The PDK used here is ASAP7 with modified .lib files: the timing, capacitance and power values were changed, while the .lef, .gds and wire RC files are unchanged. All results below are for the modified .lib, and differ from what the original PDK gives.

<file path="config.mk">
export PLATFORM = asap7
export DESIGN_NAME = gmii_rx_frame_flat
export DESIGN_NICKNAME = d
export VERILOG_FILES = /design/src/rtl/gmii_rx_frame_if.sv /design/src/rtl/gmii_rx_frame.sv /design/src/flat_wrapper.sv
export SDC_FILE = /design/constraint.sdc
export NUM_CORES = 1
export LEC_CHECK = 0
export BUFFER_PORTS_ARGS = -buffer_cell BUFx2_ASAP7_75t_R
export CORE_MARGIN = 1.2
export CORE_UTILIZATION = 30
export CORNER = TC
export DETAILED_ROUTE_END_ITERATION = 7
export GPL_ROUTABILITY_DRIVEN = 0
export PLACE_DENSITY = 0.56
export SLEW_MARGIN = 20
export SYNTH_ARGS = -nofsm -noshare
export SYNTH_HDL_FRONTEND = slang
export SYNTH_SLANG_ARGS = --single-unit
export TC_NLDM_LIB_FILES = /design/modified/asap7sc7p5t_AO_RVT_TT_nldm_211120.lib /design/modified/asap7sc7p5t_INVBUF_RVT_TT_nldm_220122.lib /design/modified/asap7sc7p5t_OA_RVT_TT_nldm_211120.lib /design/modified/asap7sc7p5t_SIMPLE_RVT_TT_nldm_211120.lib /design/modified/asap7sc7p5t_SEQ_RVT_TT_nldm_220123.lib
</file>
<file path="constraint.sdc">
# times in ps, capacitances in fF
create_clock -name phy_rx_clk -period 680 [get_ports phy_rx_clk]
set_clock_uncertainty 20 [all_clocks]
set_input_delay 102 -clock phy_rx_clk [delete_from_list [all_inputs] [get_ports phy_rx_clk]]
set_output_delay 102 -clock phy_rx_clk [all_outputs]
set_load 5 [all_outputs]
</file>
<file path="src/rtl/gmii_rx_frame_if.sv">
// GMII receive pins plus the write side of the 9-bit frame FIFO, bundled as one port.
interface gmii_rx_frame_if;
    logic       phy_rx_dv;
    logic       phy_rx_er;
    logic [7:0] phy_rxd;
    logic       wr_full;
    logic       wr_en;
    logic [8:0] wr_data;

    modport master (
        input  phy_rx_dv, phy_rx_er, phy_rxd, wr_full,
        output wr_en, wr_data
    );

    modport slave (
        output phy_rx_dv, phy_rx_er, phy_rxd, wr_full,
        input  wr_en, wr_data
    );
endinterface

</file>
<file path="src/rtl/gmii_rx_frame.sv">
// GMII receive framer: strips preamble/SFD, checks and removes the FCS, and emits
// 9-bit words {1,byte} per frame byte followed by one {0,status} word.
//
// state      | meaning
// -----------+-----------------------------------------------------------
// S_IDLE     | between frames; a pending status word may be flushed here
// S_PREAMBLE | 0x55 bytes seen, waiting for the 0xD5 SFD
// S_DATA     | frame body: CRC, count, 4-byte FCS delay line, byte writes
// S_DROP     | unusable frame, wait for dv to fall
module gmii_rx_frame #(
    parameter int MIN_LEN = 64,
    parameter int MAX_LEN = 1518
) (
    input  logic            phy_rx_clk,
    input  logic            sys_rst_n,
    gmii_rx_frame_if.master bus
);

    typedef enum logic [1:0] {
        S_IDLE,
        S_PREAMBLE,
        S_DATA,
        S_DROP
    } state_t;

    localparam logic [12:0] MIN_L   = 13'(MIN_LEN);
    localparam logic [12:0] MAX_L   = 13'(MAX_LEN);
    // A byte leaves the delay line four bytes after it entered, so the write
    // window for byte index < MAX_LEN closes at entry count MAX_LEN + 4.
    localparam logic [12:0] WR_LIM  = 13'(MAX_LEN + 4);
    localparam logic [31:0] RESIDUE = 32'hDEBB_20E3;

    function automatic logic [31:0] crc_byte(input logic [31:0] c, input logic [7:0] d);
        logic [31:0] r;
        r = c;
        for (int i = 0; i < 8; i++) begin
            if (r[0] ^ d[i])
                r = (r >> 1) ^ 32'hEDB8_8320;
            else
                r = r >> 1;
        end
        return r;
    endfunction

    logic        dv_q, er_q, full_q;
    logic [7:0]  rxd_q;

    state_t      state, state_d;
    logic [31:0] crc, crc_d;
    logic [12:0] cnt, cnt_d, cnt_inc;
    logic [31:0] dly, dly_d;
    logic [2:0]  dly_cnt, dly_cnt_d;
    logic        err_flag, err_d;
    logic        long_flag, long_d;
    logic        ovf_flag, ovf_d;
    logic        pend, pend_d;
    logic [7:0]  pend_status, pend_status_d;
    logic [7:0]  status;
    logic        wr_en_q, wr_en_d;
    logic [8:0]  wr_data_q, wr_data_d;

    always_ff @(posedge phy_rx_clk or negedge sys_rst_n) begin
        if (!sys_rst_n) begin
            dv_q   <= 1'b0;
            er_q   <= 1'b0;
            full_q <= 1'b0;
            rxd_q  <= 8'h00;
        end else begin
            dv_q   <= bus.phy_rx_dv;
            er_q   <= bus.phy_rx_er;
            full_q <= bus.wr_full;
            rxd_q  <= bus.phy_rxd;
        end
    end

    always_ff @(posedge phy_rx_clk or negedge sys_rst_n) begin
        if (!sys_rst_n)
            state <= S_IDLE;
        else
            state <= state_d;
    end

    always_comb begin
        state_d       = state;
        crc_d         = crc;
        cnt_d         = cnt;
        dly_d         = dly;
        dly_cnt_d     = dly_cnt;
        err_d         = err_flag;
        long_d        = long_flag;
        ovf_d         = ovf_flag;
        pend_d        = pend;
        pend_status_d = pend_status;
        wr_en_d       = 1'b0;
        wr_data_d     = 9'h000;
        cnt_inc       = (cnt == 13'h1FFF) ? cnt : cnt + 13'd1;
        status        = {3'b000, ovf_flag, long_flag, (cnt < MIN_L), err_flag, (crc == RESIDUE)};

        // Only S_IDLE/S_DROP can be active while pending, so this never
        // competes with a frame write.
        if (pend && !full_q) begin
            wr_en_d   = 1'b1;
            wr_data_d = {1'b0, pend_status};
            pend_d    = 1'b0;
        end

        case (state)
            S_IDLE: begin
                if (dv_q)
                    state_d = (rxd_q == 8'h55 && !pend) ? S_PREAMBLE : S_DROP;
            end

            S_PREAMBLE: begin
                if (!dv_q) begin
                    state_d = S_IDLE;
                end else if (rxd_q == 8'hD5) begin
                    state_d   = S_DATA;
                    crc_d     = 32'hFFFF_FFFF;
                    cnt_d     = 13'd0;
                    dly_d     = 32'h0000_0000;
                    dly_cnt_d = 3'd0;
                    err_d     = 1'b0;
                    long_d    = 1'b0;
                    ovf_d     = 1'b0;
                end else if (rxd_q != 8'h55) begin
                    state_d = S_DROP;
                end
            end

            S_DATA: begin
                if (dv_q) begin
                    crc_d = crc_byte(crc, rxd_q);
                    cnt_d = cnt_inc;
                    dly_d = {rxd_q, dly[31:8]};
                    if (er_q)
                        err_d = 1'b1;
                    if (cnt_inc > MAX_L)
                        long_d = 1'b1;
                    if (dly_cnt == 3'd4) begin
                        if (cnt_inc <= WR_LIM && !ovf_flag) begin
                            if (full_q) begin
                                ovf_d = 1'b1;
                            end else begin
                                wr_en_d   = 1'b1;
                                wr_data_d = {1'b1, dly[7:0]};
                            end
                        end
                    end else begin
                        dly_cnt_d = dly_cnt + 3'd1;
                    end
                end else begin
                    state_d = S_IDLE;
                    if (full_q) begin
                        pend_d        = 1'b1;
                        pend_status_d = status;
                    end else begin
                        wr_en_d   = 1'b1;
                        wr_data_d = {1'b0, status};
                    end
                end
            end

            S_DROP: begin
                if (!dv_q)
                    state_d = S_IDLE;
            end

            default: state_d = S_IDLE;
        endcase
    end

    always_ff @(posedge phy_rx_clk or negedge sys_rst_n) begin
        if (!sys_rst_n) begin
            crc         <= 32'h0000_0000;
            cnt         <= 13'd0;
            dly         <= 32'h0000_0000;
            dly_cnt     <= 3'd0;
            err_flag    <= 1'b0;
            long_flag   <= 1'b0;
            ovf_flag    <= 1'b0;
            pend        <= 1'b0;
            pend_status <= 8'h00;
            wr_en_q     <= 1'b0;
            wr_data_q   <= 9'h000;
        end else begin
            crc         <= crc_d;
            cnt         <= cnt_d;
            dly         <= dly_d;
            dly_cnt     <= dly_cnt_d;
            err_flag    <= err_d;
            long_flag   <= long_d;
            ovf_flag    <= ovf_d;
            pend        <= pend_d;
            pend_status <= pend_status_d;
            wr_en_q     <= wr_en_d;
            wr_data_q   <= wr_data_d;
        end
    end

    assign bus.wr_en   = wr_en_q;
    assign bus.wr_data = wr_data_q;

endmodule

</file>
<file path="src/flat_wrapper.sv">
// flat-port wrapper written by rule: the top's interface ports become plain ports
module gmii_rx_frame_flat 
#(
    parameter int MIN_LEN = 64,
    parameter int MAX_LEN = 1518
)
  (phy_rx_clk, sys_rst_n, bus_phy_rx_dv, bus_phy_rx_er, bus_phy_rxd, bus_wr_full, bus_wr_en, bus_wr_data);
  gmii_rx_frame_if bus_i ();
  input  logic phy_rx_clk;
  input  logic sys_rst_n;
  input wire logic [$bits(bus_i.phy_rx_dv)-1:0] bus_phy_rx_dv;
  input wire logic [$bits(bus_i.phy_rx_er)-1:0] bus_phy_rx_er;
  input wire logic [$bits(bus_i.phy_rxd)-1:0] bus_phy_rxd;
  input wire logic [$bits(bus_i.wr_full)-1:0] bus_wr_full;
  output wire logic [$bits(bus_i.wr_en)-1:0] bus_wr_en;
  output wire logic [$bits(bus_i.wr_data)-1:0] bus_wr_data;
  assign bus_i.phy_rx_dv = bus_phy_rx_dv;
  assign bus_i.phy_rx_er = bus_phy_rx_er;
  assign bus_i.phy_rxd = bus_phy_rxd;
  assign bus_i.wr_full = bus_wr_full;
  assign bus_wr_en = bus_i.wr_en;
  assign bus_wr_data = bus_i.wr_data;
  gmii_rx_frame #(.MIN_LEN(MIN_LEN), .MAX_LEN(MAX_LEN)) u_core (.phy_rx_clk(phy_rx_clk), .sys_rst_n(sys_rst_n), .bus(bus_i));
endmodule
</file>
<file path="asap7_excerpts/config.mk">
# Excerpt of asap7/config.mk
# The design's config.mk overrides what is set with ?=.
export DONT_USE_CELLS          = *x1p*_ASAP7* *xp*_ASAP7*
export DONT_USE_CELLS          += SDF* ICG*
export IO_PLACER_H             ?= M4
export IO_PLACER_V             ?= M5
export MIN_ROUTING_LAYER       ?= M2
export MIN_CLK_ROUTING_LAYER   ?= M4
export MAX_ROUTING_LAYER       ?= M7
</file>
<file path="asap7_excerpts/tech.lef">
# Excerpt of asap7/lef/asap7_tech_1x_201209.lef
LAYER M1
  TYPE ROUTING ;
  DIRECTION VERTICAL ;
  PITCH 0.036 ;
  WIDTH 0.018 ;
END M1
LAYER M2
  TYPE ROUTING ;
  DIRECTION HORIZONTAL ;
  WIDTH 0.018 ;
  PITCH 0.045 0.036 ;
END M2
LAYER M3
  TYPE ROUTING ;
  DIRECTION VERTICAL ;
  PITCH 0.036 ;
  WIDTH 0.018 ;
END M3
LAYER M4
  TYPE ROUTING ;
  DIRECTION HORIZONTAL ;
  PITCH 0.048 ;
  WIDTH 0.024 ;
END M4
LAYER M5
  TYPE ROUTING ;
  DIRECTION VERTICAL ;
  PITCH 0.048 ;
  WIDTH 0.024 ;
END M5
LAYER M6
  TYPE ROUTING ;
  DIRECTION HORIZONTAL ;
  PITCH 0.064 ;
  WIDTH 0.032 ;
END M6
LAYER M7
  TYPE ROUTING ;
  DIRECTION VERTICAL ;
  PITCH 0.064 ;
  WIDTH 0.032 ;
  TYPE ROUTING ;
  DIRECTION VERTICAL ;
END M7
# Excerpt of asap7/lef/asap7sc7p5t_28_R_1x_220121a.lef
SITE asap7sc7p5t
  CLASS CORE ;
  SIZE 0.054 BY 0.270 ;
END asap7sc7p5t
</file>
<file path="asap7_excerpts/setRC.tcl">
# Excerpt of asap7/setRC.tcl
# Resistance in kohm and capacitance in fF, per um of wire. Final timing uses extracted values instead.
set_layer_rc -layer M2 -resistance 4.62311E-02 -capacitance 1.84542E-01
set_layer_rc -layer M3 -resistance 3.63251E-02 -capacitance 1.53955E-01
set_layer_rc -layer M4 -resistance 2.03083E-02 -capacitance 1.89434E-01
set_layer_rc -layer M5 -resistance 1.93005E-02 -capacitance 1.71593E-01
set_layer_rc -layer M6 -resistance 1.18619E-02 -capacitance 1.76146E-01
set_layer_rc -layer M7 -resistance 1.25311E-02 -capacitance 1.47030E-01
set_wire_rc -signal -resistance 3.23151E-02 -capacitance 1.73323E-01
set_wire_rc -clock -resistance 5.13971E-02 -capacitance 1.44549E-01
</file>
<file path="asap7_excerpts/modified/cells.lib">
/* modified .lib: these are not the original PDK's values */
/* Excerpt of the modified library that the flow read. Cells: for some kinds of gate, the type with
   the most instances after synthesis of the first run. It also covers part of the worst setup path
   after layout of the first run. Some of that path's arcs have their delay table, with only the
   index points near the path's slews and loads. Of an arc's conditions, only those that set its
   delay on the path are kept. The other tables are samples, cut to their first index points. Units
   and nominal conditions, the same in each file, are given once. Everything else is left out. */
/* /design/modified/asap7sc7p5t_AO_RVT_TT_nldm_211120.lib (modified) */
library (asap7sc7p5t_AO_RVT_TT_nldm_211120) {
  delay_model : table_lookup;
  capacitive_load_unit (1,ff);
  leakage_power_unit : "1pW";
  time_unit : "1ps";
  voltage_unit : "1V";
  input_threshold_pct_fall : 50;
  input_threshold_pct_rise : 50;
  nom_voltage : 0.7;
  output_threshold_pct_fall : 50;
  output_threshold_pct_rise : 50;
  slew_lower_threshold_pct_fall : 10;
  slew_lower_threshold_pct_rise : 10;
  slew_upper_threshold_pct_fall : 90;
  slew_upper_threshold_pct_rise : 90;
  lu_table_template (delay_template_7x7_x1) {
    variable_1 : input_net_transition;
    variable_2 : total_output_net_capacitance;
  }
  cell (AO21x1_ASAP7_75t_R) {
    area : 0.08748;
    leakage_power () {
      value : 55.8132;
    }
    pin (Y) {
      direction : output;
      function : "(A1 * A2) + (B)";
      timing () {
        related_pin : "B";
        timing_sense : positive_unate;
        timing_type : combinational;
        when : "(!A1 * A2)";
        cell_fall (delay_template_7x7_x1) {
          index_1 ("80, 160");
          index_2 ("0.72, 1.44");
          values ( \
            "32.6886, 35.7378", \
            "41.023, 44.2902" \
          );
        }
      }
    }
    pin (A1) {
      direction : input;
      capacitance : 0.695031;
    }
    pin (A2) {
      direction : input;
      capacitance : 0.712525;
    }
    pin (B) {
      direction : input;
      capacitance : 0.713421;
    }
  }
  cell (AO32x1_ASAP7_75t_R) {
    area : 0.11664;
    pin (Y) {
      direction : output;
      function : "(A1 * A2 * A3) + (B1 * B2)";
      timing () {
        related_pin : "B1";
        timing_sense : positive_unate;
        timing_type : combinational;
        when : "(A1 * A2 * !A3 * B2)";
        cell_fall (delay_template_7x7_x1) {
          index_1 ("10, 20");
          index_2 ("0.72, 1.44");
          values ( \
            "27.4782, 30.7596", \
            "30.1906, 33.3875" \
          );
        }
      }
    }
    pin (A1) {
      direction : input;
      capacitance : 0.627999;
    }
    pin (A2) {
      direction : input;
      capacitance : 0.52109;
    }
    pin (A3) {
      direction : input;
      capacitance : 0.581659;
    }
    pin (B1) {
      direction : input;
      capacitance : 0.553814;
    }
    pin (B2) {
      direction : input;
      capacitance : 0.501416;
    }
  }
}
/* /design/modified/asap7sc7p5t_INVBUF_RVT_TT_nldm_220122.lib (modified) */
library (asap7sc7p5t_INVBUF_RVT_TT_nldm_211120) {
  lu_table_template (delay_template_7x7_x1) {
    variable_1 : input_net_transition;
    variable_2 : total_output_net_capacitance;
  }
  cell (BUFx2_ASAP7_75t_R) {
    area : 0.0729;
    leakage_power () {
      value : 88.6769;
    }
    pin (Y) {
      direction : output;
      function : "A";
      timing () {
        related_pin : "A";
        timing_sense : positive_unate;
        timing_type : combinational;
        cell_rise (delay_template_7x7_x1) {
          index_1 ("5, 10");
          index_2 ("1.44, 2.88");
          values ( \
            "16.1108, 19.265", \
            "17.8019, 20.8899" \
          );
        }
      }
    }
    pin (A) {
      direction : input;
      capacitance : 0.464823;
    }
  }
  cell (INVx1_ASAP7_75t_R) {
    area : 0.04374;
    leakage_power () {
      value : 38.8807;
    }
    pin (Y) {
      direction : output;
      function : "!A";
      timing () {
        related_pin : "A";
        timing_sense : negative_unate;
        timing_type : combinational;
        cell_rise (delay_template_7x7_x1) {
          index_1 ("5, 10");
          index_2 ("0.72, 1.44");
          values ( \
            "3.93708, 5.60951", \
            "4.95864, 6.62106" \
          );
        }
      }
    }
    pin (A) {
      direction : input;
      capacitance : 0.539337;
    }
  }
}
/* /design/modified/asap7sc7p5t_OA_RVT_TT_nldm_211120.lib (modified) */
library (asap7sc7p5t_OA_RVT_TT_nldm_211120) {
  lu_table_template (delay_template_7x7_x1) {
    variable_1 : input_net_transition;
    variable_2 : total_output_net_capacitance;
  }
  power_lut_template (power_template_7x7_x1) {
    variable_1 : input_transition_time;
    variable_2 : total_output_net_capacitance;
  }
  cell (OAI21x1_ASAP7_75t_R) {
    area : 0.11664;
    leakage_power () {
      value : 113.469;
    }
    pin (Y) {
      direction : output;
      function : "(!A1 * !A2) + (!B)";
      timing () {
        related_pin : "A1";
        timing_sense : negative_unate;
        timing_type : combinational;
        cell_rise (delay_template_7x7_x1) {
          index_1 ("5, 10");
          index_2 ("0.72, 1.44");
          values ( \
            "6.50891, 8.30428", \
            "7.46462, 9.27801" \
          );
        }
      }
      internal_power () {
        related_pin : "B";
        when : "(!A1 * A2)";
        rise_power (power_template_7x7_x1) {
          index_1 ("5, 10, 20");
          index_2 ("0.72, 1.44");
          values ( \
            "0.241411, 0.244004", \
            "0.23438, 0.239075", \
            "0.231324, 0.232696" \
          );
        }
      }
    }
    pin (A1) {
      direction : input;
      capacitance : 1.30151;
    }
    pin (A2) {
      direction : input;
      capacitance : 1.11442;
    }
    pin (B) {
      direction : input;
      capacitance : 1.46331;
    }
  }
}
/* /design/modified/asap7sc7p5t_SIMPLE_RVT_TT_nldm_211120.lib (modified) */
library (asap7sc7p5t_SIMPLE_RVT_TT_nldm_211120) {
  lu_table_template (delay_template_7x7_x1) {
    variable_1 : input_net_transition;
    variable_2 : total_output_net_capacitance;
  }
  power_lut_template (power_template_7x7_x1) {
    variable_1 : input_transition_time;
    variable_2 : total_output_net_capacitance;
  }
  cell (AND2x2_ASAP7_75t_R) {
    area : 0.08748;
    pin (Y) {
      direction : output;
      function : "(A * B)";
      timing () {
        related_pin : "B";
        timing_sense : positive_unate;
        timing_type : combinational;
        cell_fall (delay_template_7x7_x1) {
          index_1 ("40, 80, 160");
          index_2 ("11.52, 23.04, 46.08");
          values ( \
            "49.555, 68.559, 106.436", \
            "59.4048, 78.5511, 116.343", \
            "73.3834, 92.5101, 130.462" \
          );
        }
      }
    }
    pin (A) {
      direction : input;
      capacitance : 0.575158;
    }
    pin (B) {
      direction : input;
      capacitance : 0.626323;
    }
  }
  cell (AND3x1_ASAP7_75t_R) {
    area : 0.08748;
    leakage_power () {
      value : 63.4788;
    }
    pin (Y) {
      direction : output;
      function : "(A * B * C)";
    }
    pin (A) {
      direction : input;
      capacitance : 0.701808;
    }
    pin (B) {
      direction : input;
      capacitance : 0.658088;
    }
    pin (C) {
      direction : input;
      capacitance : 0.657225;
    }
  }
  cell (NAND2x1_ASAP7_75t_R) {
    area : 0.08748;
    leakage_power () {
      value : 77.5502;
    }
    pin (Y) {
      direction : output;
      function : "(!A) + (!B)";
      timing () {
        related_pin : "A";
        timing_sense : negative_unate;
        timing_type : combinational;
        cell_rise (delay_template_7x7_x1) {
          index_1 ("5, 10");
          index_2 ("0.72, 1.44");
          values ( \
            "10.5846, 13.6081", \
            "12.3343, 15.4571" \
          );
        }
      }
    }
    pin (A) {
      direction : input;
      capacitance : 0.930772;
    }
    pin (B) {
      direction : input;
      capacitance : 0.930911;
    }
  }
  cell (NOR2x1_ASAP7_75t_R) {
    area : 0.08748;
    leakage_power () {
      value : 59.0852;
    }
    pin (Y) {
      direction : output;
      function : "(!A * !B)";
      timing () {
        related_pin : "A";
        timing_sense : negative_unate;
        timing_type : combinational;
        cell_rise (delay_template_7x7_x1) {
          index_1 ("5, 10");
          index_2 ("0.72, 1.44, 2.88");
          values ( \
            "9.30614, 12.1194, 17.6615", \
            "10.8138, 13.6492, 19.2202" \
          );
        }
      }
    }
    pin (A) {
      direction : input;
      capacitance : 1.2517;
    }
    pin (B) {
      direction : input;
      capacitance : 1.27147;
    }
  }
  cell (OR3x1_ASAP7_75t_R) {
    area : 0.08748;
    leakage_power () {
      value : 57.2962;
    }
    pin (Y) {
      direction : output;
      function : "(A) + (B) + (C)";
    }
    pin (A) {
      direction : input;
      capacitance : 0.66249;
    }
    pin (B) {
      direction : input;
      capacitance : 0.619429;
    }
    pin (C) {
      direction : input;
      capacitance : 0.61975;
    }
  }
  cell (OR4x1_ASAP7_75t_R) {
    area : 0.10206;
    pin (Y) {
      direction : output;
      function : "(A) + (B) + (C) + (D)";
      timing () {
        related_pin : "C";
        timing_sense : positive_unate;
        timing_type : combinational;
        cell_fall (delay_template_7x7_x1) {
          index_1 ("20, 40");
          index_2 ("1.44, 2.88");
          values ( \
            "35.3663, 40.7692", \
            "38.5193, 43.9135" \
          );
        }
      }
    }
    pin (A) {
      direction : input;
      capacitance : 0.667716;
    }
    pin (B) {
      direction : input;
      capacitance : 0.618078;
    }
    pin (C) {
      direction : input;
      capacitance : 0.61351;
    }
    pin (D) {
      direction : input;
      capacitance : 0.6353;
    }
  }
  cell (OR5x1_ASAP7_75t_R) {
    area : 0.11664;
    pin (Y) {
      direction : output;
      function : "(A) + (B) + (C) + (D) + (E)";
      timing () {
        related_pin : "E";
        timing_sense : positive_unate;
        timing_type : combinational;
        cell_fall (delay_template_7x7_x1) {
          index_1 ("20, 40");
          index_2 ("11.52, 23.04");
          values ( \
            "75.9413, 107.245", \
            "78.5855, 109.901" \
          );
        }
      }
    }
    pin (A) {
      direction : input;
      capacitance : 0.57866;
    }
    pin (B) {
      direction : input;
      capacitance : 0.526027;
    }
    pin (C) {
      direction : input;
      capacitance : 0.524167;
    }
    pin (D) {
      direction : input;
      capacitance : 0.524872;
    }
    pin (E) {
      direction : input;
      capacitance : 0.566657;
    }
  }
  cell (TIEHIx1_ASAP7_75t_R) {
    area : 0.04374;
    leakage_power () {
      value : 0.719003;
    }
    pin (H) {
      direction : output;
      function : "1";
    }
  }
  cell (XNOR2x2_ASAP7_75t_R) {
    area : 0.16038;
    leakage_power () {
      value : 104.076;
    }
    pin (Y) {
      direction : output;
      function : "(A * B) + (!A * !B)";
      timing () {
        related_pin : "A";
        timing_sense : positive_unate;
        timing_type : combinational;
        when : "B";
        cell_rise (delay_template_7x7_x1) {
          index_1 ("5, 10, 20");
          index_2 ("1.44, 2.88");
          values ( \
            "18.769, 21.9366", \
            "19.7586, 22.9258", \
            "21.6855, 24.8422" \
          );
        }
      }
      internal_power () {
        related_pin : "B";
        when : "!A";
        rise_power (power_template_7x7_x1) {
          index_1 ("5, 10");
          index_2 ("1.44, 2.88");
          values ( \
            "0.367268, 0.373147", \
            "0.364299, 0.369934" \
          );
        }
      }
    }
    pin (A) {
      direction : input;
      capacitance : 0.943475;
    }
    pin (B) {
      direction : input;
      capacitance : 0.912138;
    }
  }
}
/* /design/modified/asap7sc7p5t_SEQ_RVT_TT_nldm_220123.lib (modified) */
library (asap7sc7p5t_SEQ_RVT_TT_nldm_220123) {
  lu_table_template (delay_template_7x7) {
    variable_1 : input_net_transition;
    variable_2 : total_output_net_capacitance;
  }
  power_lut_template (passive_power_template_7x1) {
    variable_1 : input_transition_time;
  }
  cell (DFFASRHQNx1_ASAP7_75t_R) {
    area : 0.37908;
    leakage_power () {
      value : 150.049;
    }
    pin (QN) {
      direction : output;
      function : "IQN";
      timing () {
        related_pin : "CLK";
        timing_sense : non_unate;
        timing_type : rising_edge;
        cell_fall (delay_template_7x7) {
          index_1 ("10, 20, 40");
          index_2 ("2.88, 5.76, 11.52");
          values ( \
            "39.2989, 46.9535, 59.2766", \
            "41.2145, 48.8705, 61.1946", \
            "44.4451, 52.1034, 64.4362" \
          );
        }
      }
    }
    pin (CLK) {
      direction : input;
      capacitance : 0.50456;
      internal_power () {
        when : "(!D * !RESETN * !SETN * !QN)";
        rise_power (passive_power_template_7x1) {
          index_1 ("5, 10");
          values ( \
            "0.149528, 0.1479" \
          );
        }
      }
    }
    pin (D) {
      direction : input;
      capacitance : 0.61223;
    }
    pin (RESETN) {
      direction : input;
      capacitance : 0.806371;
    }
    pin (SETN) {
      direction : input;
      capacitance : 1.1766;
    }
    ff (IQN,IQNN) {
      clear : "!SETN";
      clocked_on : "CLK";
      next_state : "!D";
      preset : "!RESETN";
    }
  }
}
</file>
(results with the modified .lib)
Cells and area after synthesis of the first run, for the excerpt's cell types:

Instances and area
* DFFASRHQNx1: count 112, area 42.457 µm²
* XNOR2x2: count 69, area 11.066 µm²
* INVx1: count 49, area 2.143 µm²
* OR3x1: count 40, area 3.499 µm²
* OAI21x1: count 34, area 3.966 µm²
* BUFx2: count 32, area 2.333 µm²
* AND3x1: count 29, area 2.537 µm²
* NOR2x1: count 24, area 2.100 µm²
* AO21x1: count 22, area 1.925 µm²
* NAND2x1: count 14, area 1.225 µm²
* OR4x1: count 11, area 1.123 µm²
* AO32x1: count 10, area 1.166 µm²
* OR5x1: count 7, area 0.816 µm²
* AND2x2: count 6, area 0.525 µm²
* TIEHIx1: count 1, area 0.044 µm²
* types not in the excerpt (19): count 90, area 11.256 µm²
* total: count 550, area 88.180 µm²

Worst setup path after layout of the first run, arc by arc:

With extracted wires. A load is pins plus wire; the timer also models wire resistance, so a delay can differ from the table's value at that load.

* path kind: register to register
* clock arrival at the launching flip-flop: 64.3 ps

Arcs
* DFFASRHQNx1: arc CLK to QN, edges rise to fall, wire delay to the input 0.0 ps, input transition 32.0 ps, load capacitance 3.50 fF, cell delay 44.6 ps, output arrival 108.9 ps
* OR4x1: arc C to Y, edges fall to fall, wire delay to the input 0.5 ps, input transition 24.9 ps, load capacitance 2.11 fF, cell delay 38.5 ps, output arrival 147.9 ps
* OR5x1: arc E to Y, edges fall to fall, wire delay to the input 0.2 ps, input transition 20.1 ps, load capacitance 22.95 fF, cell delay 103.6 ps, output arrival 251.7 ps
* AND2x2: arc B to Y, edges fall to fall, wire delay to the input 5.9 ps, input transition 145.4 ps, load capacitance 29.02 fF, cell delay 96.0 ps, output arrival 353.6 ps
* AO21x1: arc B to Y, edges fall to fall, wire delay to the input 1.2 ps, input transition 114.9 ps, load capacitance 0.68 fF, cell delay 36.1 ps, output arrival 391.0 ps
* AO32x1: arc B1 to Y, edges fall to fall, wire delay to the input 0.0 ps, input transition 11.4 ps, load capacitance 0.69 fF, cell delay 27.7 ps, output arrival 418.7 ps

* arrival: 418.8 ps
* data required time: 718.7 ps
* setup slack: 299.9 ps

(results with the modified .lib)
==> results of run 1 <==
-- cell usage after synthesis, types with 6 or more instances --
library cell | number | area, µm²
AND4x1_ASAP7_75t_R | 7 | 0.714
INVx1_ASAP7_75t_R | 49 | 2.14
OR5x1_ASAP7_75t_R | 7 | 0.816
OR4x1_ASAP7_75t_R | 11 | 1.12
AND3x1_ASAP7_75t_R | 29 | 2.54
AOI22x1_ASAP7_75t_R | 8 | 1.17
BUFx2_ASAP7_75t_R | 32 | 2.33
AND2x2_ASAP7_75t_R | 6 | 0.525
AO21x1_ASAP7_75t_R | 22 | 1.92
NOR2x1_ASAP7_75t_R | 24 | 2.10
DFFASRHQNx1_ASAP7_75t_R | 112 | 42.5
OR3x1_ASAP7_75t_R | 40 | 3.50
OA211x2_ASAP7_75t_R | 9 | 1.05
XNOR2x2_ASAP7_75t_R | 69 | 11.1
AO32x1_ASAP7_75t_R | 10 | 1.17
NAND2x1_ASAP7_75t_R | 14 | 1.22
OA21x2_ASAP7_75t_R | 18 | 1.84
AOI21x1_ASAP7_75t_R | 21 | 2.45
OAI21x1_ASAP7_75t_R | 34 | 3.97
-- logic make-up after synthesis --
kind of cell              Yosys count  synth area share, %
AOI/OAI and AO/OA                 134                 17.8
xor gates and xnor gates           72                 13.1
buffers and inverters              86                 5.80
DFF                               112                 48.1
other                               1               0.0496
and+or+nand+nor                   145                 15.1
-- power by group through the flow --
stage | combinational, mW | sequential (mW) | clock, mW
final | 0.507 | 0.194 | 0.0953
after global routing | 0.527 | 0.198 | 0.103
after CTS | 0.507 | 0.194 | 0.0977
after detailed placement | 0.507 | 0.197 | 0
after global placement | 0.505 | 0.198 | 0
after floorplan | 0.474 | 0.180 | 0
-- per-stage QoR --
step | hold slack [ps] | std cells | setup slack, ps
6_report | 6.15 | 790 | 300
5_1_grt | 7.27 | 790 | 291
2_1_floorplan | 8.92 | 661 | 369
3_5_place_dp | 10.4 | 774 | 306
4_1_cts | 6.57 | 790 | 301
3_3_place_gp | 11.2 | 774 | 310
-- flip-flops by register name (all words and copies together) (netlist names) --
| register | flops |
|---|---|
| u_core.full_q | 1 |
| u_core.dly_cnt | 3 |
| u_core.er_q | 1 |
| u_core.bus.wr_data | 9 |
| u_core.state | 2 |
| u_core.dv_q | 1 |
| u_core.err_flag | 1 |
| u_core.pend_status | 5 |
| u_core.long_flag | 1 |
| u_core.bus.wr_en | 1 |
| u_core.crc | 32 |
| u_core.dly | 32 |
| u_core.pend | 1 |
| u_core.rxd_q | 8 |
| u_core.ovf_flag | 1 |
| u_core.cnt | 13 |
-- metal layers --
layer  GRT usage, %  up-vias  routed length, µm
M6                0        0                  0
M5             1.12        0                 26
M4             1.42       21                115
M2             13.8     3235                728
M1                -     1998                  -
M3             10.4      263                846
M7                0        -                  0
-- worst max-delay path by stage --
| stage | start | end | slack, ps | cells after the start |
|---|---|---|---|---|
| after floorplan | u_core.cnt[2]$_DFFE_PN0P_ | u_core.long_flag$_DFFE_PN0P_ | 369 | 9 |
| after global placement | u_core.rxd_q[2]$_DFF_PN0_ | u_core.cnt[2]$_DFFE_PN0P_ | 310 | 5 |
| after detailed placement | u_core.rxd_q[6]$_DFF_PN0_ | u_core.cnt[9]$_DFFE_PN0P_ | 306 | 5 |
| after CTS | u_core.rxd_q[6]$_DFF_PN0_ | u_core.cnt[2]$_DFFE_PN0P_ | 301 | 5 |
| after global routing | u_core.rxd_q[6]$_DFF_PN0_ | u_core.cnt[2]$_DFFE_PN0P_ | 291 | 5 |
| final | u_core.rxd_q[6]$_DFF_PN0_ | u_core.cnt[2]$_DFFE_PN0P_ | 300 | 5 |
-- final cells by class --
| cell class | count | area (µm²) | share of cell area (%) |
|---|---|---|---|
| well taps | 124 | 3.62 | 3.71 |
| flip-flops and latches | 112 | 42.5 | 43.5 |
| multi-input cells | 351 | 40.6 | 41.6 |
| clock buffers | 9 | 0.919 | 0.942 |
| repair buffers | 26 | 2.08 | 2.14 |
| tie cells | 112 | 4.90 | 5.02 |
| clock inverters | 7 | 0.831 | 0.852 |
| inverters | 49 | 2.14 | 2.20 |
==> parameters.txt, run 1 <==
Parameter                              Value

Placed design
  Count of port buffers added during placement ... 22
  Post-detailed-placement half-perimeter wirelength ... between 1000 and 1500 µm
  Cell area reported after detailed placement ... 95.8 µm²

Power and ir drop
  Comb power frac ... 63.6%
  Fraction of power spent switching nets ... a little under half
  Leak pwr ... 34.5 nW
  Part of the power in the clock network ... a little under an eighth
  Total power density per cell area ... a little over 8000 nW/µm²
  Sw Pwr ... 0.376 mW
  Overall power of the completed layout ... between 0.7 and 0.8 mW
  Power share of the sequential group ... 24.4%
  Internal power ... around 0.42 mW
  Max IR drop VDD ... about 3700 µV

Logic synthesis
  Post-synthesis area per instance ... 0.160 µm²
  Share of async-settable or async-resettable flops after synthesis ... between 90% and 100%
  Cell area after technology mapping ... 88.2 µm²
  Number of warning messages in the yosys log ... 1
  Distinct cells, synth ... 34
  Synthesis-stage register bit count ... 112
  Fraction of the yosys area taken by sequential cells ... between 40% and 50%
  Post-synthesis cell count ... 550
  Primary flip-flop cell chosen by synthesis mapping ... DFFASRHQNx1_ASAP7_75t_R

Routing
  Final wirelength ... 1720 µm
  Average wire per standard cell ... 2.17 µm
  Drt initial violations ... about 160
  Via count ... 5517
  Residual DRC count ... 0
  Length of the first detailed-routing pass in iterations ... 4
  Remaining number of nets flagged by the antenna check after routing ... 0
  Vias/cell ... 6.98

Layout
  Layout fillers ... 1340
  Number of antenna repair diodes ... 0
  Final design area excluding fillers ... between 90 and 100 µm²
  Ratio of cells with drive above 1 in the final layout ... 23.3%
  NumNets Final ... approximately 670
  Post-layout util ... 34.1%
  Commonest cells after routing, fill and taps aside ... 112 x DFFASRHQNx1_ASAP7_75t_R, 112 x TIEHIx1_ASAP7_75t_R, 69 x XNOR2x2_ASAP7_75t_R, 50 x INVx1_ASAP7_75t_R, 40 x OR3x1_ASAP7_75t_R
  Synth-to-Final Area Change ... 10.6%

Min path
  Start point of the worst min-delay path ... u_core.dly[30]$_DFFE_PN0P_
  Destination of the worst hold path ... u_core.dly[22]$_DFFE_PN0P_
  Worst hold path type ... flip-flop to flip-flop
  Worst hold stages ... 1

GRT
  GRT overflow ... 0
  Wire length of the first global-routing pass ... 2670 µm
  Total global-route track usage ... 5.47%
  Number of global-route vias before repair ... 4776
  Largest net degree at the start of global routing ... 80

Worst setup path
  R2r endpoint ... u_core.cnt[2]$_DFFE_PN0P_
  Buffers and inverters on the worst path ... 0
  Endpoint arrival time on the critical path ... ~420 ps
  Critical path's top delay family ... simple AND/OR/NAND/NOR gates
  Highest-delay cell along the critical path ... OR5x1_ASAP7_75t_R
  R2R Setup Slk ... 300 ps
  Crit path launch type ... flip-flop
  Cell-by-cell trace of the critical path ... OR4x1, OR5x1, AND2x2, AO21x1, AO32x1
  Number of cell instances on the worst register-to-register path ... 5
  Biggest cell delay along the critical path ... slightly above 100 ps
  Endpoint required time on the critical path ... between 700 and 800 ps
  Kind of end point of the critical path ... flip-flop
  Reg2Reg Launch Point ... u_core.rxd_q[6]$_DFF_PN0_
  Critical path class ... flip-flop to flip-flop
  Max FO, Critical Path ... 26

Timing
  Share of the clock period used by the worst path after layout ... 55.9%
  Final period demand of the worst path ... 380 ps
  Final setup violation count ... 0
  Max-slew violation total from the final report ... 0
  Total negative slack ... 0 ps
  RSZ-0062 raised after global routing ... no
  Normalized max-slew margin ... 37.8%
  Max Fclk ... 2.63 GHz
  Final-report hold violation count ... 0
  Transition time at the pin with the least slew margin ... ~200 ps

Floorplan
  Area of the die ... about 380 µm²
  Core Region ... 286 µm²
  Height of the die ... 19.5 µm
  Floorplan die width ... 19.5 µm
  Initial cell density of the core ... a little under a third
  Boundary pin count ... 23
  Standard-cell rows ... 62

CTS
  Setup repair bufs after CTS ... 0
  CTS tree ... built
  Buffer depth of the longest clock path ... 2
  Count of H-tree levels built during CTS ... 3
  CTS sink cnt ... 112
  Post-CTS resize count ... 0
  Root cell of the clock tree ... BUFx4_ASAP7_75t_R
  Count of hold buffers inserted by post-cts repair ... 0
  Worst-path clk slew ... approximately 34 ps
  Number of buffers created by CTS ... 9
  Clk Latency, worst-skew pair ... 64 ps

Status
  Outcome ... finished, final reports clean

Run
  # Max-Cap Violations ... 0
(Power assumes the default switching activity.)
==> run 2: changes to the inputs <==
Settings changed: PLACE_DENSITY 0.56 to 0.57.
Clock period 680 ps to 330 ps, I/O delays scaled along.
(results with the modified .lib)
==> run 2 against run 1 <==
Register-to-register slack got worse by 280 ps. Wire length shrank 0.41%. Critical path depth increased by 2. Maximum frequency rose by 24%. Die area is the same. Via count up 1.6%. First-iteration DRC count rose by 44%. Hold slack got worse by 2.7 ps. Critical path type unchanged. Clock-buffer cell count stayed put. Power rose by 110%.
==> parameters.txt, run 2 (synthesis gave the netlist of run 1 again) <==
Parameter                              Value

Power and ir drop
  Total power density per cell area ... 16100 nW/µm²
  Max IR drop VDD ... 6070 µV
  Leak pwr ... 37.8 nW

Worst setup path
  Cell-by-cell trace of the critical path ... OR5x1, AND2x4, OR5x1, BUFx3, OA211x2, AO21x1, AO222x2
  Highest-delay cell along the critical path ... OR5x1_ASAP7_75t_R
  Biggest cell delay along the critical path ... 58 ps
  Max FO, Critical Path ... 7
  Endpoint required time on the critical path ... 370 ps
  Buffers and inverters on the worst path ... 1
  Endpoint arrival time on the critical path ... roughly 350 ps
  Critical path class ... flip-flop to flip-flop
  Most frequent CP cell ... OR5x1_ASAP7_75t_R
  R2R Setup Slk ... 22 ps
  Critical path's top delay family ... simple AND/OR/NAND/NOR gates
  Kind of end point of the critical path ... flip-flop
  Crit path launch type ... flip-flop

CTS
  CTS tree ... built
  Worst-path clk slew ... 34 ps
  Clk Latency, worst-skew pair ... 67 ps
  Buffer depth of the longest clock path ... 2
  Setup repair bufs after CTS ... 0
  Post-CTS resize count ... 0
  CTS sink cnt ... ~110
  Count of hold buffers inserted by post-cts repair ... 36
  Root cell of the clock tree ... BUFx4_ASAP7_75t_R
  Number of buffers created by CTS ... 9
  Count of H-tree levels built during CTS ... 3

Layout
  Registers with the most flip-flops ... u_core.crc (32), u_core.dly (32), u_core.cnt (13)
  Post-layout instance count excluding filler cells ... 841
  Final design area excluding fillers ... between 100 and 150 µm²
  Synth-to-Final Area Change ... 15.6%
  Commonest cells after routing, fill and taps aside ... 112 x DFFASRHQNx1_ASAP7_75t_R, 112 x TIEHIx1_ASAP7_75t_R, 69 x XNOR2x2_ASAP7_75t_R, 57 x BUFx2_ASAP7_75t_R, 49 x INVx1_ASAP7_75t_R
  NumNets Final ... 725
  Ratio of cells with drive above 1 in the final layout ... 28.9%
  Number of antenna repair diodes ... 0

Floorplan
  Area of the die ... 382 µm²
  Core Region ... 286 µm²
  Height of the die ... ~20 µm
  Standard-cell rows ... 62
  Boundary pin count ... 23
  Initial cell density of the core ... a little under a third
  Floorplan die width ... approximately 20 µm

Routing
  Vias/cell ... around 6.7
  Via count ... about 5600
  Final wirelength ... 1710 µm
  Drt initial violations ... 224
  Length of the first detailed-routing pass in iterations ... 6
  Average wire per standard cell ... 2.03 µm
  Remaining number of nets flagged by the antenna check after routing ... 0
  Residual DRC count ... 0

Timing
  Share of the clock period used by the worst path after layout ... 93.2%
  Total negative slack ... 0 ps
  Normalized max-slew margin ... 61.3%
  Max Fclk ... between 3 and 4 GHz
  Transition time at the pin with the least slew margin ... 124 ps
  Worst-case setup margin in the final layout ... 22.4 ps
  Max-slew violation total from the final report ... 0
  Final period demand of the worst path ... 308 ps
  RSZ-0062 raised after global routing ... no
  Final-report hold violation count ... 0
  Final setup violation count ... 0

Status
  Outcome ... finished, final reports clean

Placed design
  Post-placement setup slack ... 32.6 ps
  Count of port buffers added during placement ... 22
  Cell area reported after detailed placement ... slightly below 100 µm²
  Post-detailed-placement half-perimeter wirelength ... 1180 µm
  Instance count after placement with tap cells included ... about 800

Min path
  Worst hold path type ... input port to async pin

GRT
  Fraction of M2 tracks used by global routing ... 13.6%
  GRT overflow ... 0
  Wire length of the first global-routing pass ... between 2000 and 3000 µm
  Global-route track usage on M4 ... 1.39%
  Grt peak-use layer ... M2
  Number of global-route vias before repair ... 5229
  Largest net degree at the start of global routing ... 47
  M3 layer usage reported by global route ... 11.0%
  Total global-route track usage ... between 5 and 6%

Run
  # Max-Cap Violations ... 0
run 2: cell count changes in the layout (fill, tap and decap cells not counted), sizes merged:
cell,before,now
INV,55,54
CKINVDC,1,2
BUF,35,86
run 2: worst register-to-register path, delay by kind of cell, from the launching register on:
family	cells	stage delay [ps]
simple gates	3	131
flops	1	46
buf+inv	1	25
compound gates	3	79
run 2: path summary, 6_finish.rpt:
kind                                            start  cells past startpoint                                end
min in group phy_rx_clk    u_core.dly[20]$_DFFE_PN0P_                      1         u_core.dly[12]$_DFFE_PN0P_
max in group asynchronous                   sys_rst_n                      4  u_core.pend_status[4]$_DFFE_PN0P_
max reg2reg                 u_core.cnt[4]$_DFFE_PN0P_                      7    u_core.bus.wr_data[2]$_DFF_PN0_
min                                         sys_rst_n                      3         u_core.crc[17]$_DFFE_PN0P_
max                         u_core.cnt[4]$_DFFE_PN0P_                      7    u_core.bus.wr_data[2]$_DFF_PN0_
min reg2reg                u_core.dly[20]$_DFFE_PN0P_                      1         u_core.dly[12]$_DFFE_PN0P_
run 2: stage by stage:
stage | hold WS (ps) | utilization (%) | total power [mW]
floorplan | 8.92 | - | 1.35
global placement | 11.2 | 34.1 | 1.45
detailed placement | 10.5 | 34.1 | 1.45
CTS | 1.85 | 35.7 | 1.65
global route | 0.958 | 35.7 | 1.72
finish | 3.48 | 35.7 | 1.64
run 2: cell type report:
class | count | area, µm²
clock inverters | 7 | 1.05
repair buffers | 77 | 6.25
well taps | 124 | 3.62
multi-input cells | 351 | 40.6
fillers | 1339 | 184
clock buffers | 9 | 0.919
flip-flops and latches | 112 | 42.5
inverters | 49 | 2.14
tie cells | 112 | 4.90
run 2: routing by layer:
layer,part of all wire (%),wire length [µm]
M6,0,0
M5,1.8,31
M3,49,843
M4,6.2,106
M7,0,0
M2,43,728
run 2: power by group:
part           switching [mW]  total, mW  internal (mW)
Clock                   0.145      0.195         0.0502
Sequential              0.116      0.389          0.273
Combinational           0.508       1.06          0.552
==> run 3: changes to the inputs <==
Settings changed: CELL_PAD_IN_SITES_DETAIL_PLACEMENT set to 1, CELL_PAD_IN_SITES_GLOBAL_PLACEMENT set to 1, PLACE_DENSITY 0.57 to 0.64.
(results with the modified .lib)
==> run 3 against run 2 <==
Sequential share of layout area down 0.19 points. Clock-buffer cell count stayed put. Final cell count shrank 0.24%. Largest power group unchanged. Clock power grew 17%. Maximum frequency up 1.3%. Non-clock buffer count decreased by 2. Sequential power hardly changed. Register-to-register slack better by 4 ps. Highest routed layer unchanged.
==> parameters.txt, run 3 (synthesis gave the netlist of run 1 again) <==
Parameter                              Value

Worst setup path
  Kind of end point of the critical path ... flip-flop
  Max FO, Critical Path ... 7
  Endpoint arrival time on the critical path ... ~350 ps
  Endpoint required time on the critical path ... 372 ps
  Critical path class ... flip-flop to flip-flop
  Crit path launch type ... flip-flop

Timing
  Share of the clock period used by the worst path after layout ... 92.0%
  Max Fclk ... 3.29 GHz
  Total negative slack ... 0 ps
  Transition time at the pin with the least slew margin ... 137 ps
  Final setup violation count ... 0
  Final-report hold violation count ... 0
  Max-slew violation total from the final report ... 0
  RSZ-0062 raised after global routing ... no
  Final period demand of the worst path ... 304 ps
  Normalized max-slew margin ... 57.2%

Floorplan
  Floorplan die width ... around 20 µm
  Initial cell density of the core ... between 30% and 40%
  Height of the die ... ~20 µm
  Boundary pin count ... 23
  Core Region ... 286 µm²
  Standard-cell rows ... 62
  Area of the die ... roughly 380 µm²

Min path
  Worst hold path type ... input port to async pin

Status
  Outcome ... finished, final reports clean

Layout
  Number of antenna repair diodes ... 0
  Ratio of cells with drive above 1 in the final layout ... 28.7%
  Commonest cells after routing, fill and taps aside ... 112 x DFFASRHQNx1_ASAP7_75t_R, 112 x TIEHIx1_ASAP7_75t_R, 69 x XNOR2x2_ASAP7_75t_R, 55 x BUFx2_ASAP7_75t_R, 49 x INVx1_ASAP7_75t_R
  Area taken by multi-input logic gates ... 40.6 µm²
  Flip-flop and latch area ... about 42 µm²
  Layout fillers ... 1559
  Synth-to-Final Area Change ... 16.1%
  Registers with the most flip-flops ... u_core.crc (32), u_core.dly (32), u_core.cnt (13)
  Post-layout instance count excluding filler cells ... 839
  NumNets Final ... around 720

CTS
  CTS sink cnt ... around 110
  Root cell of the clock tree ... BUFx4_ASAP7_75t_R
  Count of H-tree levels built during CTS ... 3
  Clk Latency, worst-skew pair ... 67 ps
  Post-CTS resize count ... 0
  Number of buffers created by CTS ... 9
  CTS tree ... built
  Worst-path clk slew ... between 30 and 40 ps
  Buffer depth of the longest clock path ... 2

GRT
  Total global-route track usage ... under 10%
  Number of global-route vias before repair ... 5419
  GRT overflow ... 0
  Largest net degree at the start of global routing ... 51
  Wire length of the first global-routing pass ... 2910 µm

Power and ir drop
  Part of the power in the clock network ... 13.6%
  Leak pwr ... 38.4 nW
  Total power density per cell area ... ~17000 nW/µm²
  Max IR drop VDD ... 6430 µV
  Fraction of power spent switching nets ... 47.7%
  Comb power frac ... 63.4%
  Power share of the sequential group ... 23.0%
  Internal power ... 0.884 mW
  Sw Pwr ... 0.805 mW

Routing
  Remaining number of nets flagged by the antenna check after routing ... 0
  Vias/cell ... 6.72
  Length of the first detailed-routing pass in iterations ... 4
  Residual DRC count ... 0
  Average wire per standard cell ... 2.17 µm
  Drt initial violations ... 248
  Final wirelength ... 1820 µm
  Via count ... 5635

Placed design
  Instance count after placement with tap cells included ... between 700 and 800
  Count of port buffers added during placement ... 22
  Post-detailed-placement half-perimeter wirelength ... roughly 1300 µm

Run
  # Max-Cap Violations ... 0
==> run 3: changes by cell type in the layout (fill, tap and decap cells not counted), moves of 2 or more <==
cell	delta
INVx11_ASAP7_75t_R	+2
INVx2_ASAP7_75t_R	-2
BUFx2_ASAP7_75t_R	-2
INVx4_ASAP7_75t_R	-2
INVx8_ASAP7_75t_R	+2
==> run 3: final timing paths <==
kind | startpoint | to | slack (ps) | cells after the start
max in group asynchronous | sys_rst_n | u_core.state[1]$_DFFE_PN0P_ | 197 | 3
max | u_core.cnt[4]$_DFFE_PN0P_ | u_core.bus.wr_data[2]$_DFF_PN0_ | 26 | 7
min in group phy_rx_clk | u_core.dly[18]$_DFFE_PN0P_ | u_core.dly[10]$_DFFE_PN0P_ | 5 | 1
min | sys_rst_n | u_core.crc[24]$_DFFE_PN0P_ | 5 | 2
max reg2reg | u_core.cnt[4]$_DFFE_PN0P_ | u_core.bus.wr_data[2]$_DFF_PN0_ | 26 | 7
min reg2reg | u_core.dly[18]$_DFFE_PN0P_ | u_core.dly[10]$_DFFE_PN0P_ | 5 | 1
==> run 3: routing by layer <==
layer  up-vias  GRT usage [%]  wire length [µm]  share of wire [%]
M2        3324           14.0               754                 41
M4          20           1.21                87                4.8
M7           -              0                 0                  0
M5           0           1.18                24                1.3
M3         195           12.3               950                 52
M1        2096              -                 -                  -
M6           0              0                 0                  0
==> run 3: layout make-up <==
| class | count | share of cell area (%) |
|---|---|---|
| clock buffer | 9 | 0.897 |
| clock inverter | 7 | 1.62 |
| inverter | 49 | 2.09 |
| multi-input combinational | 351 | 39.6 |
| sequential | 112 | 41.5 |
| tap | 124 | 3.53 |
| tie | 112 | 4.79 |
| timing repair buffer | 75 | 5.97 |
==> run 3: worst max-delay path, cell delays in order, from the launching register on <==
cell                     delay, ps
DFFASRHQNx1_ASAP7_75t_R         47
OR5x1_ASAP7_75t_R               57
AND2x4_ASAP7_75t_R              29
OR5x1_ASAP7_75t_R               41
BUFx3_ASAP7_75t_R               25
OA211x2_ASAP7_75t_R             21
AO21x1_ASAP7_75t_R              20
AO222x2_ASAP7_75t_R             38
==> run 3: what timing repair did <==
item | 4_1_cts | 5_1_grt
endpoints found under the setup margin | 0 | 0
setup buffers | 0 | 0
endpoints found under the hold margin | 45 | 0
hold buffers | 34 | 0
==> run 3: metrics by stage <==
stage	worst slack, ps	utilization [%]	area [µm²]	hold slack (ps)	power (mW)
6_report	26.4	35.8	102	5.24	1.69
5_1_grt	19.3	35.8	102	6.01	1.76
4_1_cts	26.9	35.8	102	5.31	1.70
3_5_place_dp	32.8	34.1	97.3	10.5	1.46
3_3_place_gp	35.6	34.1	97.3	10.4	1.45
2_1_floorplan	19.4	-	93.0	8.92	1.35
==> run 3: power by group through the flow <==
stage	Combinational, mW	Sequential (mW)	Clock, mW
2_1_floorplan	0.977	0.370	0
3_3_place_gp	1.06	0.394	0
3_5_place_dp	1.06	0.397	0
4_1_cts	1.07	0.391	0.235
5_1_grt	1.11	0.399	0.245
6_report	1.07	0.389	0.229
